## config.mk

```make
export PLATFORM = ihp-sg13g2
export DESIGN_NAME = ppl_exit
export DESIGN_NICKNAME = d
export VERILOG_FILES = /design/src/rtl/ppl_exit.sv
export SDC_FILE = /design/constraint.sdc
export NUM_CORES = 1
export LEC_CHECK = 0
export ABC_AREA = 1
export ABC_CLOCK_PERIOD_IN_PS = 8100
export BUFFER_PORTS_ARGS = -buffer_cell sg13g2_buf_2
export CAP_MARGIN = 20
export CELL_PAD_IN_SITES_DETAIL_PLACEMENT = 0
export CELL_PAD_IN_SITES_GLOBAL_PLACEMENT = 1
export CORE_ASPECT_RATIO = 1.4
export CORE_MARGIN = 25
export CORE_UTILIZATION = 38
export CTS_BUF_LIST = sg13g2_buf_16
export CTS_CLUSTER_SIZE = 7
export DETAILED_ROUTE_END_ITERATION = 12
export PLACE_DENSITY = 0.79
export SLEW_MARGIN = 20
export SYNTH_ARGS = -nofsm -noshare
export SYNTH_HDL_FRONTEND = slang
export SYNTH_SLANG_ARGS = --single-unit
```

## constraint.sdc

```tcl
create_clock -name clk_ppl -period 8.1 [get_ports clk_ppl]
set_input_delay 0.81 -clock clk_ppl [delete_from_list [all_inputs] [get_ports clk_ppl]]
set_output_delay 0.81 -clock clk_ppl [all_outputs]
set_load 0.02 [all_outputs]
```

## src/rtl/ppl_exit.sv

```systemverilog
// ppl_exit: ray-march pipeline exit stage with feedback register, pixel write FIFO and frame-done pulse
`ifndef DISP_RAM_ADDR_RADIX
`define DISP_RAM_ADDR_RADIX 17
`endif
`ifndef EOF_ADDR
`define EOF_ADDR 76799
`endif
module ppl_exit #(
  parameter int ADDR_W = `DISP_RAM_ADDR_RADIX,
  parameter int COLOR_W = 12,
  parameter int MAX_ITER = 64,
  parameter int FIFO_DEPTH = 8,
  parameter logic [COLOR_W-1:0] SKY_COLOR = 12'h8CF
) (
  input  logic clk_ppl,
  input  logic rst,
  input  logic in_valid,
  input  logic [ADDR_W-1:0] in_pixel_addr,
  input  logic [31:0] in_color_acc,
  input  logic [1:0] in_dir,
  input  logic [95:0] in_block_p,
  input  logic [95:0] in_hit_p,
  input  logic [95:0] in_start_p,
  input  logic [95:0] in_end_p,
  input  logic in_is_behind,
  input  logic [7:0] in_iter,
  input  logic in_hit,
  input  logic in_out_of_world,
  output logic out_valid,
  output logic next_pixel_pplout,
  output logic [ADDR_W-1:0] pixel_addr_pplout,
  output logic [31:0] to_color_acc_pplout,
  output logic [1:0] to_dir_pplout,
  output logic [95:0] to_block_p_pplout,
  output logic [95:0] to_hit_p_pplout,
  output logic [95:0] start_p_pplout,
  output logic [95:0] end_p_pplout,
  output logic to_is_behind_pplout,
  output logic [7:0] to_iter_pplout,
  output logic wr_en,
  output logic [ADDR_W-1:0] wr_addr,
  output logic [COLOR_W-1:0] wr_data,
  input  logic wr_ready,
  output logic buf_full,
  output logic frame_done
);
  localparam int PW = $clog2(FIFO_DEPTH);
  localparam int EW = ADDR_W + COLOR_W;
  localparam logic [7:0] ITER_LIM = 8'(MAX_ITER - 1);
  localparam logic [PW:0] FULL_CNT = (PW + 1)'(FIFO_DEPTH);
  localparam logic [ADDR_W-1:0] EOF_A = ADDR_W'(`EOF_ADDR);
  logic [EW-1:0] r_mem [FIFO_DEPTH];
  logic [PW-1:0] r_wp, r_rp;
  logic [PW:0] r_cnt;
  logic w_term, w_push, w_pop;
  logic [COLOR_W-1:0] w_color;
  logic [EW-1:0] w_head;
  logic [7:0] w_iter_next;
  assign w_term = in_valid & (in_hit | in_out_of_world | in_is_behind | (in_iter >= ITER_LIM));
  assign buf_full = r_cnt == FULL_CNT;
  assign w_push = w_term & ~buf_full;
  assign wr_en = r_cnt != '0;
  assign w_pop = wr_en & wr_ready;
  assign w_color = in_hit ? in_color_acc[COLOR_W-1:0] : SKY_COLOR;
  assign w_head = wr_en ? r_mem[r_rp] : '0;
  assign {wr_addr, wr_data} = w_head;
  assign w_iter_next = w_term ? in_iter : (in_iter == 8'hFF ? in_iter : in_iter + 8'd1);
  // Feedback register: continuing rays advance their iteration, terminating or retried rays recirculate unchanged
  always_ff @(posedge clk_ppl or posedge rst) begin
    if (rst) begin
      out_valid <= 1'b0;
      next_pixel_pplout <= 1'b0;
      pixel_addr_pplout <= '0;
      to_color_acc_pplout <= '0;
      to_dir_pplout <= '0;
      to_block_p_pplout <= '0;
      to_hit_p_pplout <= '0;
      start_p_pplout <= '0;
      end_p_pplout <= '0;
      to_is_behind_pplout <= 1'b0;
      to_iter_pplout <= '0;
    end else begin
      out_valid <= in_valid;
      next_pixel_pplout <= w_push;
      pixel_addr_pplout <= in_pixel_addr;
      if (in_valid) begin
        to_color_acc_pplout <= in_color_acc;
        to_dir_pplout <= in_dir;
        to_block_p_pplout <= in_block_p;
        to_hit_p_pplout <= in_hit_p;
        start_p_pplout <= in_start_p;
        end_p_pplout <= in_end_p;
        to_is_behind_pplout <= in_is_behind;
        to_iter_pplout <= w_iter_next;
      end
    end
  end
  // Write buffer storage; validity is tracked by the pointers, so contents need no reset
  always_ff @(posedge clk_ppl) begin
    if (w_push) r_mem[r_wp] <= {in_pixel_addr, w_color};
  end
  // Write buffer pointers and occupancy; reset discards any pending pixels
  always_ff @(posedge clk_ppl or posedge rst) begin
    if (rst) begin
      r_wp <= '0;
      r_rp <= '0;
      r_cnt <= '0;
    end else begin
      r_wp <= w_push ? r_wp + 1'b1 : r_wp;
      r_rp <= w_pop ? r_rp + 1'b1 : r_rp;
      r_cnt <= (w_push & ~w_pop) ? r_cnt + 1'b1 : (~w_push & w_pop) ? r_cnt - 1'b1 : r_cnt;
    end
  end
  // Frame-done pulses once after the last pixel of the frame leaves the buffer
  always_ff @(posedge clk_ppl or posedge rst) begin
    if (rst) frame_done <= 1'b0;
    else frame_done <= w_pop & (wr_addr == EOF_A);
  end
endmodule

```

# Yosys cells after proc, flatten, opt, wreduce, memory -nomap -nowiden
# Memories as Yosys holds them, arrays and structs flattened.
# Index checks and enable logic that the tools add are counted.
[totals]
register_bits = 457
ramBits = 232
out_inout_bits = 478
elab_cells = 47
memories = 1
[op_classes]
add_sub_neg = 5
order_cmp = 1
eq_ne = 3
muxes = 8
bitwise_logic = 12
reduce_logical = 2
[memory_table]
columns = ["memory", "words", "word_bits", "read_ports", "rd_ports_with_merged_regs", "write_ports", "line", "rtl"]
rows = [
  ["r_mem", 8, 29, 1, 0, 1, "52", "logic [EW-1:0] r_mem [FIFO_DEPTH];"],
]
[op_table]
columns = ["operator", "n"]
rows = [
  ["2-to-1 mux 29 bit", 1],
  ["== test 17 bit (second input constant)", 1],
  ["2-to-1 mux 8 bit", 2],
  ["2-to-1 mux 12 bit", 1],
  ["adder 8 x 1 -> 8 bit (second input constant)", 1],
  ["== test 8 bit (second input constant)", 1],
  [">= comparator 8 x 6 -> 1 bit (second input constant)", 1],
  ["2-to-1 mux 4 bit", 2],
  ["adder 3 x 1 -> 3 bit (second input constant)", 2],
  ["bitwise AND 1 bit", 6],
  ["adder 4 x 1 -> 4 bit (second input constant)", 1],
  ["== test 4 bit (second input constant)", 1],
  ["nonzero test 4 bit", 1],
  ["subtractor 4 x 1 -> 4 bit (second input constant)", 1],
  ["NOT 1 bit", 3],
  ["bitwise OR 1 bit", 3],
  ["2-to-1 mux 1 bit", 2],
  ["nonzero test 2 bit", 1],
]

# Longest topological paths before layout
# Gate-level depths: netlist of run 1.
[depth]
word_depth = 9
depth_mapped = 15
ltp_nobuf = 14

# Worst setup path before layout of run 1
# Ideal clock, no wire load.
[synth_timing]
kind = "input -> register"
from = "in in_iter[0]"
to = "mem r_mem[3][0] (netlist name)"
arrival_time_ns = 1.782
t_required_ns = 7.978
path_slack_ns = 6.196
path_stages = 14
path_buffers = 5
cell_sequence = "buf_8 nand2_2 nor2_2 nand2_2 nand2_2 nand3_1 buf_4 nor2b_2 buf_8 nand2_2 nor2_2 buf_8 buf_8 mux2_1"
[synth_between]
elab_chain_len = 6
[synth_lines]
columns = ["item", "line", "rtl"]
rows = [
  ["start: declaration", "26", "input logic [7:0] in_iter,"],
  [">= comparator 8 x 6 -> 1 bit", "59", "assign w_term = in_valid & (in_hit | in_out_of_world | in_is_behind | (in_iter >= ITER_LIM));"],
  ["bitwise OR 1 bit", "59", ""],
  ["bitwise AND 1 bit", "59", ""],
  ["bitwise AND 1 bit", "61", "assign w_push = w_term & ~buf_full;"],
  ["2-to-1 mux 1 bit", "100", "if (w_push) r_mem[r_wp] <= {in_pixel_addr, w_color};"],
  ["2-to-1 mux 1 bit (implied by the code)", "100", ""],
  ["end: declaration", "52", ""],
]
# Every way passes these cells.

# Final worst setup path of run 1
[layout_timing]
from = "reg r_rp[0]"
to = "out wr_data[10]"
[layout_between]
elab_chain_len = 2
[layout_lines]
columns = ["item", "line", "rtl"]
rows = [
  ["start: declaration", "53", "logic [PW-1:0] r_wp, r_rp;"],
  ["start signal: assignment", "110", "r_rp <= w_pop ? r_rp + 1'b1 : r_rp;"],
  ["memory read (8 x 29 bit)", "-", ""],
  ["2-to-1 mux 29 bit", "65", "assign w_head = wr_en ? r_mem[r_rp] : '0;"],
  ["end: declaration", "42", "output logic [COLOR_W-1:0] wr_data,"],
]
# Every way passes these cells.

==> results of run 1 <==
-- power by group through the flow --
stage / clock network [mW] / logic [mW] / registers (mW)
CTS: 3.41 / 2.17 / 5.79
global placement: 0 / 2.14 / 5.80
finish: 3.41 / 2.15 / 5.78
global route: 3.54 / 2.37 / 5.84
floorplan: 0 / 1.31 / 5.89
detailed placement: 0 / 2.16 / 5.81
-- layer usage --
metal,share of wire,vias to the layer above,track usage
Metal5,0.00027,-,0
Metal4,0.015,6,0.0002620
Metal3,0.50,272,0.1982
Metal2,0.48,10190,0.2433
Metal1,-,10690,-
-- worst max path at each step --
| stage | from | to | slack [ns] | cells after the start |
|---|---|---|---|---|
| after detailed placement | in_valid | to_color_acc_pplout[10] | 4.79 | 11 |
| final | r_rp[0] | wr_data[10] | 5.08 | 9 |
| after CTS | r_rp[0] | wr_data[10] | 5.02 | 11 |
| after global placement | in_valid | to_color_acc_pplout[16] | 4.87 | 11 |
| after global routing | r_rp[0] | wr_data[8] | 4.84 | 11 |
| after floorplan | rst | end_p_pplout[0] | 3.22 | 1 |
-- per-stage QoR --
| step | hold WS (ns) | instances | setup slack (ns) | power [mW] |
|---|---|---|---|---|
| 2_1_floorplan | 0.2649 | 2449 | 3.216 | 7.196 |
| 3_3_place_gp | 0.2750 | 3468 | 4.872 | 7.938 |
| 3_5_place_dp | 0.2785 | 3468 | 4.787 | 7.971 |
| 4_1_cts | 0.2862 | 3598 | 5.020 | 11.38 |
| 5_1_grt | 0.2984 | 3598 | 4.837 | 11.75 |
| 6_report | 0.2841 | 3598 | 5.080 | 11.34 |
-- synth_stat cells, drive strengths merged --
cell and n:
tiehi 1, and3 25, a21oi 89, nand3b 3, xor2 2, nor2 66
nand2b 86, xnor2 6, dfrbpq 689, nor2b 5, a22oi 31, inv 63
nand3 111, buf 164, o21ai 179, nand4 2, mux2 457, a21o 1
nor3 3, nand2 235
-- cells in the final DEF, fill, tap and decap left out, types with 2 or more instances in the layout --
| master | n |
|---|---|
| nor2b_2 | 3 |
| a21oi_1 | 88 |
| nand2_1 | 225 |
| nor2_1 | 57 |
| buf_16 | 129 |
| o21ai_1 | 179 |
| buf_2 | 927 |
| xor2_1 | 2 |
| tiehi | 232 |
| a22oi_1 | 31 |
| nand2_2 | 10 |
| mux2_1 | 457 |
| nor2b_1 | 2 |
| dfrbpq_1 | 689 |
| nand2b_1 | 86 |
| nand4_1 | 2 |
| inv_4 | 3 |
| nor3_1 | 2 |
| nand3_1 | 111 |
| xnor2_1 | 6 |
| nand3b_1 | 3 |
| inv_2 | 4 |
| inv_1 | 57 |
| and3_1 | 25 |
| nor2_2 | 9 |
| buf_1 | 256 |
-- registers in the layout, indices dropped and copies added, names as in the netlist, 4 cells and up --
register and flops:
to_iter_pplout 8, r_cnt 4, end_p_pplout 96, to_color_acc_pplout 32, pixel_addr_pplout 17, r_mem 232
to_block_p_pplout 96, to_hit_p_pplout 96, start_p_pplout 96
-- logic make-up after synthesis --
kind of cell | after synthesis
AND/OR/NAND/NOR | 536
buffers and inverters | 227
other | 1
multiplexers | 457
flip-flops | 689
AO/OA/AOI/OAI | 300
XOR/XNOR | 8
-- cell type report --
class,instances,area [um2],share of cell area
Tie cell,232,1684,0.02490
Timing Repair Buffer,1183,10270,0.1518
Clock buffer,129,5851,0.08652
Clock inverter,1,10.89,0.0001610
Sequential cell,689,33750,0.4991
Multi-Input combinational cell,1301,15700,0.2322
Inverter,63,361.1,0.005339
-- worst max-delay path: cells and delay by family (launching register included) --
kind                   cells  cell delay, ns
buffers and inverters      5            0.98
AND/OR/NAND/NOR            3            0.58
flip-flops                 1            0.17
AO/OA/AOI/OAI              1            0.11
==> run metrics, run 1 <==
Crit path largest cell delay roughly 0.35 ns; FILL cells 7319; placed cell area slightly above 60000 um2; Leakage 4773 nW; routed wl Metal3 77.59 mm; Tapcells 0; final hold violation count 0; Die W 361.8 um; Min-Delay Path Class flop to flop; RSZ-0062 raised after global routing false; Cell Pwr Density 167.7 nW/um2; drt pass-1 iters 5; failing checks fanout limit; Least-Margin Pin Slew about 0.46 ns; flops & latches, synth 689; endpoints failing setup 0; xor/xnor share of the synthesized area 0.002245; I/O pin count 928; max-slew violations 0; mux cell area share after synthesis 0.1603; grt total ovfl 0; worst hold endpoint r_mem[1][27]; clk_skew 0.01382 ns; Yosys cell types 30; Residual DRC 0; final critical-path share of the clock period 0.3729; Net count, final 4036; global-route wire length before repair 206.5 mm; DRT iter0 DRCs 1250; Final ANT Viol Nets 0; Worst Setup End Kind output port; routed wire length on Metal4 2.361 mm; Logic pwr share 0.189; CTS tree done; Row Count 115; Tmin final 3.020 ns; Clock Latency Late Sink 0.36 ns; GP Congestion around 0.7; Worst EP required 7.29 ns; CP dominant cell by count buf_1; synthesized instance count ~2.2k; Hold Path Cell Cnt 2; Area contributors post-synth dfrbpq_1, mux2_1, nand2_1, o21ai_1, nand3_1; reg2reg setup slack 5.72 ns; max-fanout violation count 1; register share of total power 0.510; VDD IR max about 0.004 V; CP Launch Type flop; largest family of logic cells by synthesized area multiplexers; R2R depth 12; WL Metal2 roughly 74 mm; slowest stage cell, crit path nor2_1; IO buf count 927; CTS buffer count 116; top cell type by total area after synthesis dfrbpq_1; P_sw 2.626 mW; setup TNS 0 ns; Switching Fraction 0.2315; Tot GR Track Use 0.1096; Die Y-Extent ~490 um; initial antenna violation count 3; CP cell instances buf_1 > nor2_1 > buf_1 > buf_1 > buf_1 > a22oi_1 > nand3_1 > and3_1 > buf_2; ant diodes 0; Post-Syn Area 51730 um2; part of the Yosys area used for sequential elements 0.6525; Final Cell Area 67630 um2; max_slew headroom 0.8184; hold wc startpoint r_mem[1][27]; worst r2r src r_cnt[2]; hold_buf cts 0; final core utilization 0.5002; overall routed net length about 150 mm; Post-Syn Area per Cell 23.32 um2; placed wire-length estimate ~130 mm; Core ar. 135200 um2; worst r2r dst r_mem[3][8]; area grow syn2layout 30.74%; largest net degree at the start of global routing 17; clk slew on worst S/H paths 0.02 ns; post-CTS resize count 0; status complete, but fails checks; die area around 180000 um2; Initial Util 0.3826; DR vias between 20k and 25k; internal power 8.711 mW; Syn. warnings 1; vias in the first global route 22.05k; CTS H-tree depth 4; WP data arrival 2.21 ns; FMAX 331.1 MHz; Post-CTS Setup Inserts 0; Clock Power Share 0.300; share of layout cells above drive strength 1 0.3021; compound-gate portion of the synthesized area 0.05385; clk sinks a little under 700; post-synth top area share 0.6525; maximum net fanout on the critical path 8; vias per inst 5.879; simple-gate area share of the yosys netlist 0.08716; Clock Path Buffers 3; Routed WL per cell ~43 um; Root Buffer Master buf_16; maxcap violations 0; Setup CP Type flop to output port
Power figures use the tool's default switching activity.
==> run 2, diff against run 1 <==
--- a/config.mk
+++ b/config.mk
@@ -6,18 +6,18 @@
 export NUM_CORES = 1
 export LEC_CHECK = 0
 export ABC_AREA = 1
-export ABC_CLOCK_PERIOD_IN_PS = 8100
+export ABC_CLOCK_PERIOD_IN_PS = 2800
 export BUFFER_PORTS_ARGS = -buffer_cell sg13g2_buf_2
 export CAP_MARGIN = 20
 export CELL_PAD_IN_SITES_DETAIL_PLACEMENT = 0
 export CELL_PAD_IN_SITES_GLOBAL_PLACEMENT = 1
 export CORE_ASPECT_RATIO = 1.4
 export CORE_MARGIN = 25
-export CORE_UTILIZATION = 38
+export CORE_UTILIZATION = 43
 export CTS_BUF_LIST = sg13g2_buf_16
 export CTS_CLUSTER_SIZE = 7
 export DETAILED_ROUTE_END_ITERATION = 12
-export PLACE_DENSITY = 0.79
+export PLACE_DENSITY = 0.85
 export SLEW_MARGIN = 20
 export SYNTH_ARGS = -nofsm -noshare
 export SYNTH_HDL_FRONTEND = slang
==> constraint.sdc (replaced) <==
create_clock -name clk_ppl -period 2.8 [get_ports clk_ppl]
set_input_delay 0.28 -clock clk_ppl [delete_from_list [all_inputs] [get_ports clk_ppl]]
set_output_delay 0.28 -clock clk_ppl [all_outputs]
set_load 0.02 [all_outputs]
==> run 2 against run 1 <==
  * The flow still finishes with violations (fanout limit)
  * Global-route usage grew 1.2 points
  * Die area shrank 10%
  * Highest routed layer unchanged
  * Largest power group unchanged
  * Sequential power grew to 2.9 times the previous value
  * Critical endpoint is now wr_addr[2]
  * Utilization grew 11 points
  * Wire length grew 13%
  * Power grew to 2.9 times the previous value
  * Worst hold slack lost 0.17 ns
  * Combinational power grew to 3.1 times the previous value
  * Design area grew 7.2%
  * Via count grew 14%
  * Clock power grew to 2.9 times the previous value
==> run metrics, run 2 (synthesis gave the netlist of run 1 again) <==
status complete, but fails checks; failing checks fanout limit; placed wire-length estimate 126.2 mm (-2.1%); max FFs per register 232 (unchanged); Final Power 33.31 mW (+190%); share of layout cells above drive strength 1 0.2813 (-0.02083); area grow syn2layout 40.14%; Final ANT Viol Nets 0 (unchanged); die area 158000 um2 (-10%); vias in the first global route 22.17k (+0.54%); Tmin final roughly 2.3 ns; hold_buf cts 17 (+17); GP Congestion 0.7067 (about the same); grt total ovfl 0 (unchanged); CTS tree done; Die Y-Extent 460.4 um (-5.4%); post-CTS resize count 0 (unchanged); Least-Margin Pin Slew 0.3983 ns (-0.05700 ns); Crit path largest cell delay 0.23 ns (-0.12 ns); Post-CTS Setup Inserts 0 (unchanged); min setup slack post-route 0.4561 ns (-4.624 ns); Die W 343.1 um (-5.2%); Net count, final 4338 (+7.5%); CP cell instances buf_1 > nor2_1 > buf_1 > buf_1 > buf_1 > buf_1 > a22oi_1 > nand3_1 > and3_1 > buf_2; CTS buffer count 116 (unchanged); Row Count 108 (-6.1%); final critical-path share of the clock period 0.8371; endpoints failing setup 0 (unchanged); drt pass-1 iters 5 (unchanged); Min-Delay Path Class input port to flop; Post-Place Setup Slack 0.6510 ns (-4.136 ns); Clock Latency Late Sink 0.35 ns (about the same); Leakage 3640 nW (-24%); clk sinks 689 (unchanged); Most flops, register r_mem; clk slew on worst S/H paths 0.02 ns (about the same); CP Launch Type flop; maximum net fanout on the critical path 8 (unchanged); VDD IR max 0.01949 V (+390%); clk_skew 0.008901 ns (-0.004918 ns); overall routed net length 173.3 mm (+13%); initial antenna violation count 2 (-1); commonest non-fill, non-tap cell in the layout buf_2; Worst Setup End Kind output port; Residual DRC 0 (unchanged); busiest layer in global routing Metal2; FILL cells 5446 (-26%); FMAX 426.6 MHz; Cell Pwr Density 459.6 nW/um2 (+170%); setup TNS 0 ns (unchanged); RSZ-0062 raised after global routing false; DR vias 24.04k (+14%); max-fanout violation count 1 (unchanged); ant diodes 0 (unchanged); DRT iter0 DRCs 1887 (+51%); I/O pin count 928 (unchanged); Tot GR Track Use 0.1213 (+0.01178); vias per inst 6.163 (+4.8%); slowest stage cell, crit path buf_1; max_slew headroom 0.8412 (+0.02273); Core ar. 119300 um2 (-12%); Clock Path Buffers 3 (unchanged); WP data arrival 2.06 ns (-0.15 ns); CTS H-tree depth 4 (unchanged); Routed WL per cell 44.43 um (+3.8%); CP dominant cell by count buf_1; Metal4 Use GR 0.006370 (+0.006108); GRT Metal2 Usage 0.2739 (+0.03063); most frequent cells in the layout buf_2, dfrbpq_1, mux2_1; global-route wire length before repair 204.9 mm (-0.80%); Root Buffer Master buf_16; maxcap violations 0 (unchanged); final hold violation count 0 (unchanged); IO buf count 927 (unchanged); largest net degree at the start of global routing 17 (unchanged); Setup CP Type flop to output port; Worst EP required 2.52 ns (-4.77 ns); Initial Util 0.4335 (+0.05089); Tapcells 0 (unchanged); max-slew violations 0 (unchanged); Metal3 layer usage reported by global route 0.2111 (+0.01284)
[run 2: routing by layer]
metal	up-vias	routed length, um
Metal2	11720	83280
Metal3	968	79220
Metal1	11300	-
Metal4	47	10420
Metal5	-	339
[run 2: worst max-delay path, delay by kind of cell (launching register included)]
family,cells,cell delay (ns)
buffers and inverters,6,1.11
and+or+nand+nor,3,0.32
AOI/OAI and AO/OA,1,0.11
DFF,1,0.21
[run 2: final timing paths]
check / startpoint / end / slack (ns) / cells past startpoint
max: r_rp[0] / wr_addr[2] / 0.46 / 10
min: in_end_p[21] / end_p_pplout[21] / 0.12 / 2
max reg2reg: r_rp[0] / frame_done / 0.76 / 13
min reg2reg: r_mem[1][14] / r_mem[1][14] / 0.28 / 2
max in group asynchronous: rst / end_p_pplout[24] / 1.57 / 6
min in group asynchronous: rst / end_p_pplout[30] / 0.35 / 3
[run 2: cell type report]
| type | instances | area [um2] | share of cell area |
|---|---|---|---|
| inverters | 63 | 364.7 | 0.005031 |
| multi-input cells | 1301 | 15700 | 0.2166 |
| clock inverters | 1 | 10.89 | 0.0001502 |
| clock buffers | 129 | 5851 | 0.08072 |
| flip-flops and latches | 689 | 33750 | 0.4656 |
| tie cells | 232 | 1684 | 0.02323 |
| repair buffers | 1485 | 15120 | 0.2086 |
[run 2: where the power goes]
| part | switching [mW] | total (mW) | internal [mW] |
|---|---|---|---|
| Combinational | 3.80 | 6.57 | 2.76 |
| Sequential | 0.813 | 16.8 | 16.0 |
| Clock | 3.27 | 9.94 | 6.68 |
[run 2: metrics by stage]
stage          std cells  instance area [um2]    util  hold slack (ns)
4_1_cts             3626                68020  0.5700         0.007758
2_1_floorplan       2449                53410       -           0.2649
6_report            3900                72490  0.6074           0.1180
3_5_place_dp        3479                61880  0.5185           0.2788
3_3_place_gp        3479                61880  0.5185           0.2757
5_1_grt             3900                72490  0.6074        -0.003805
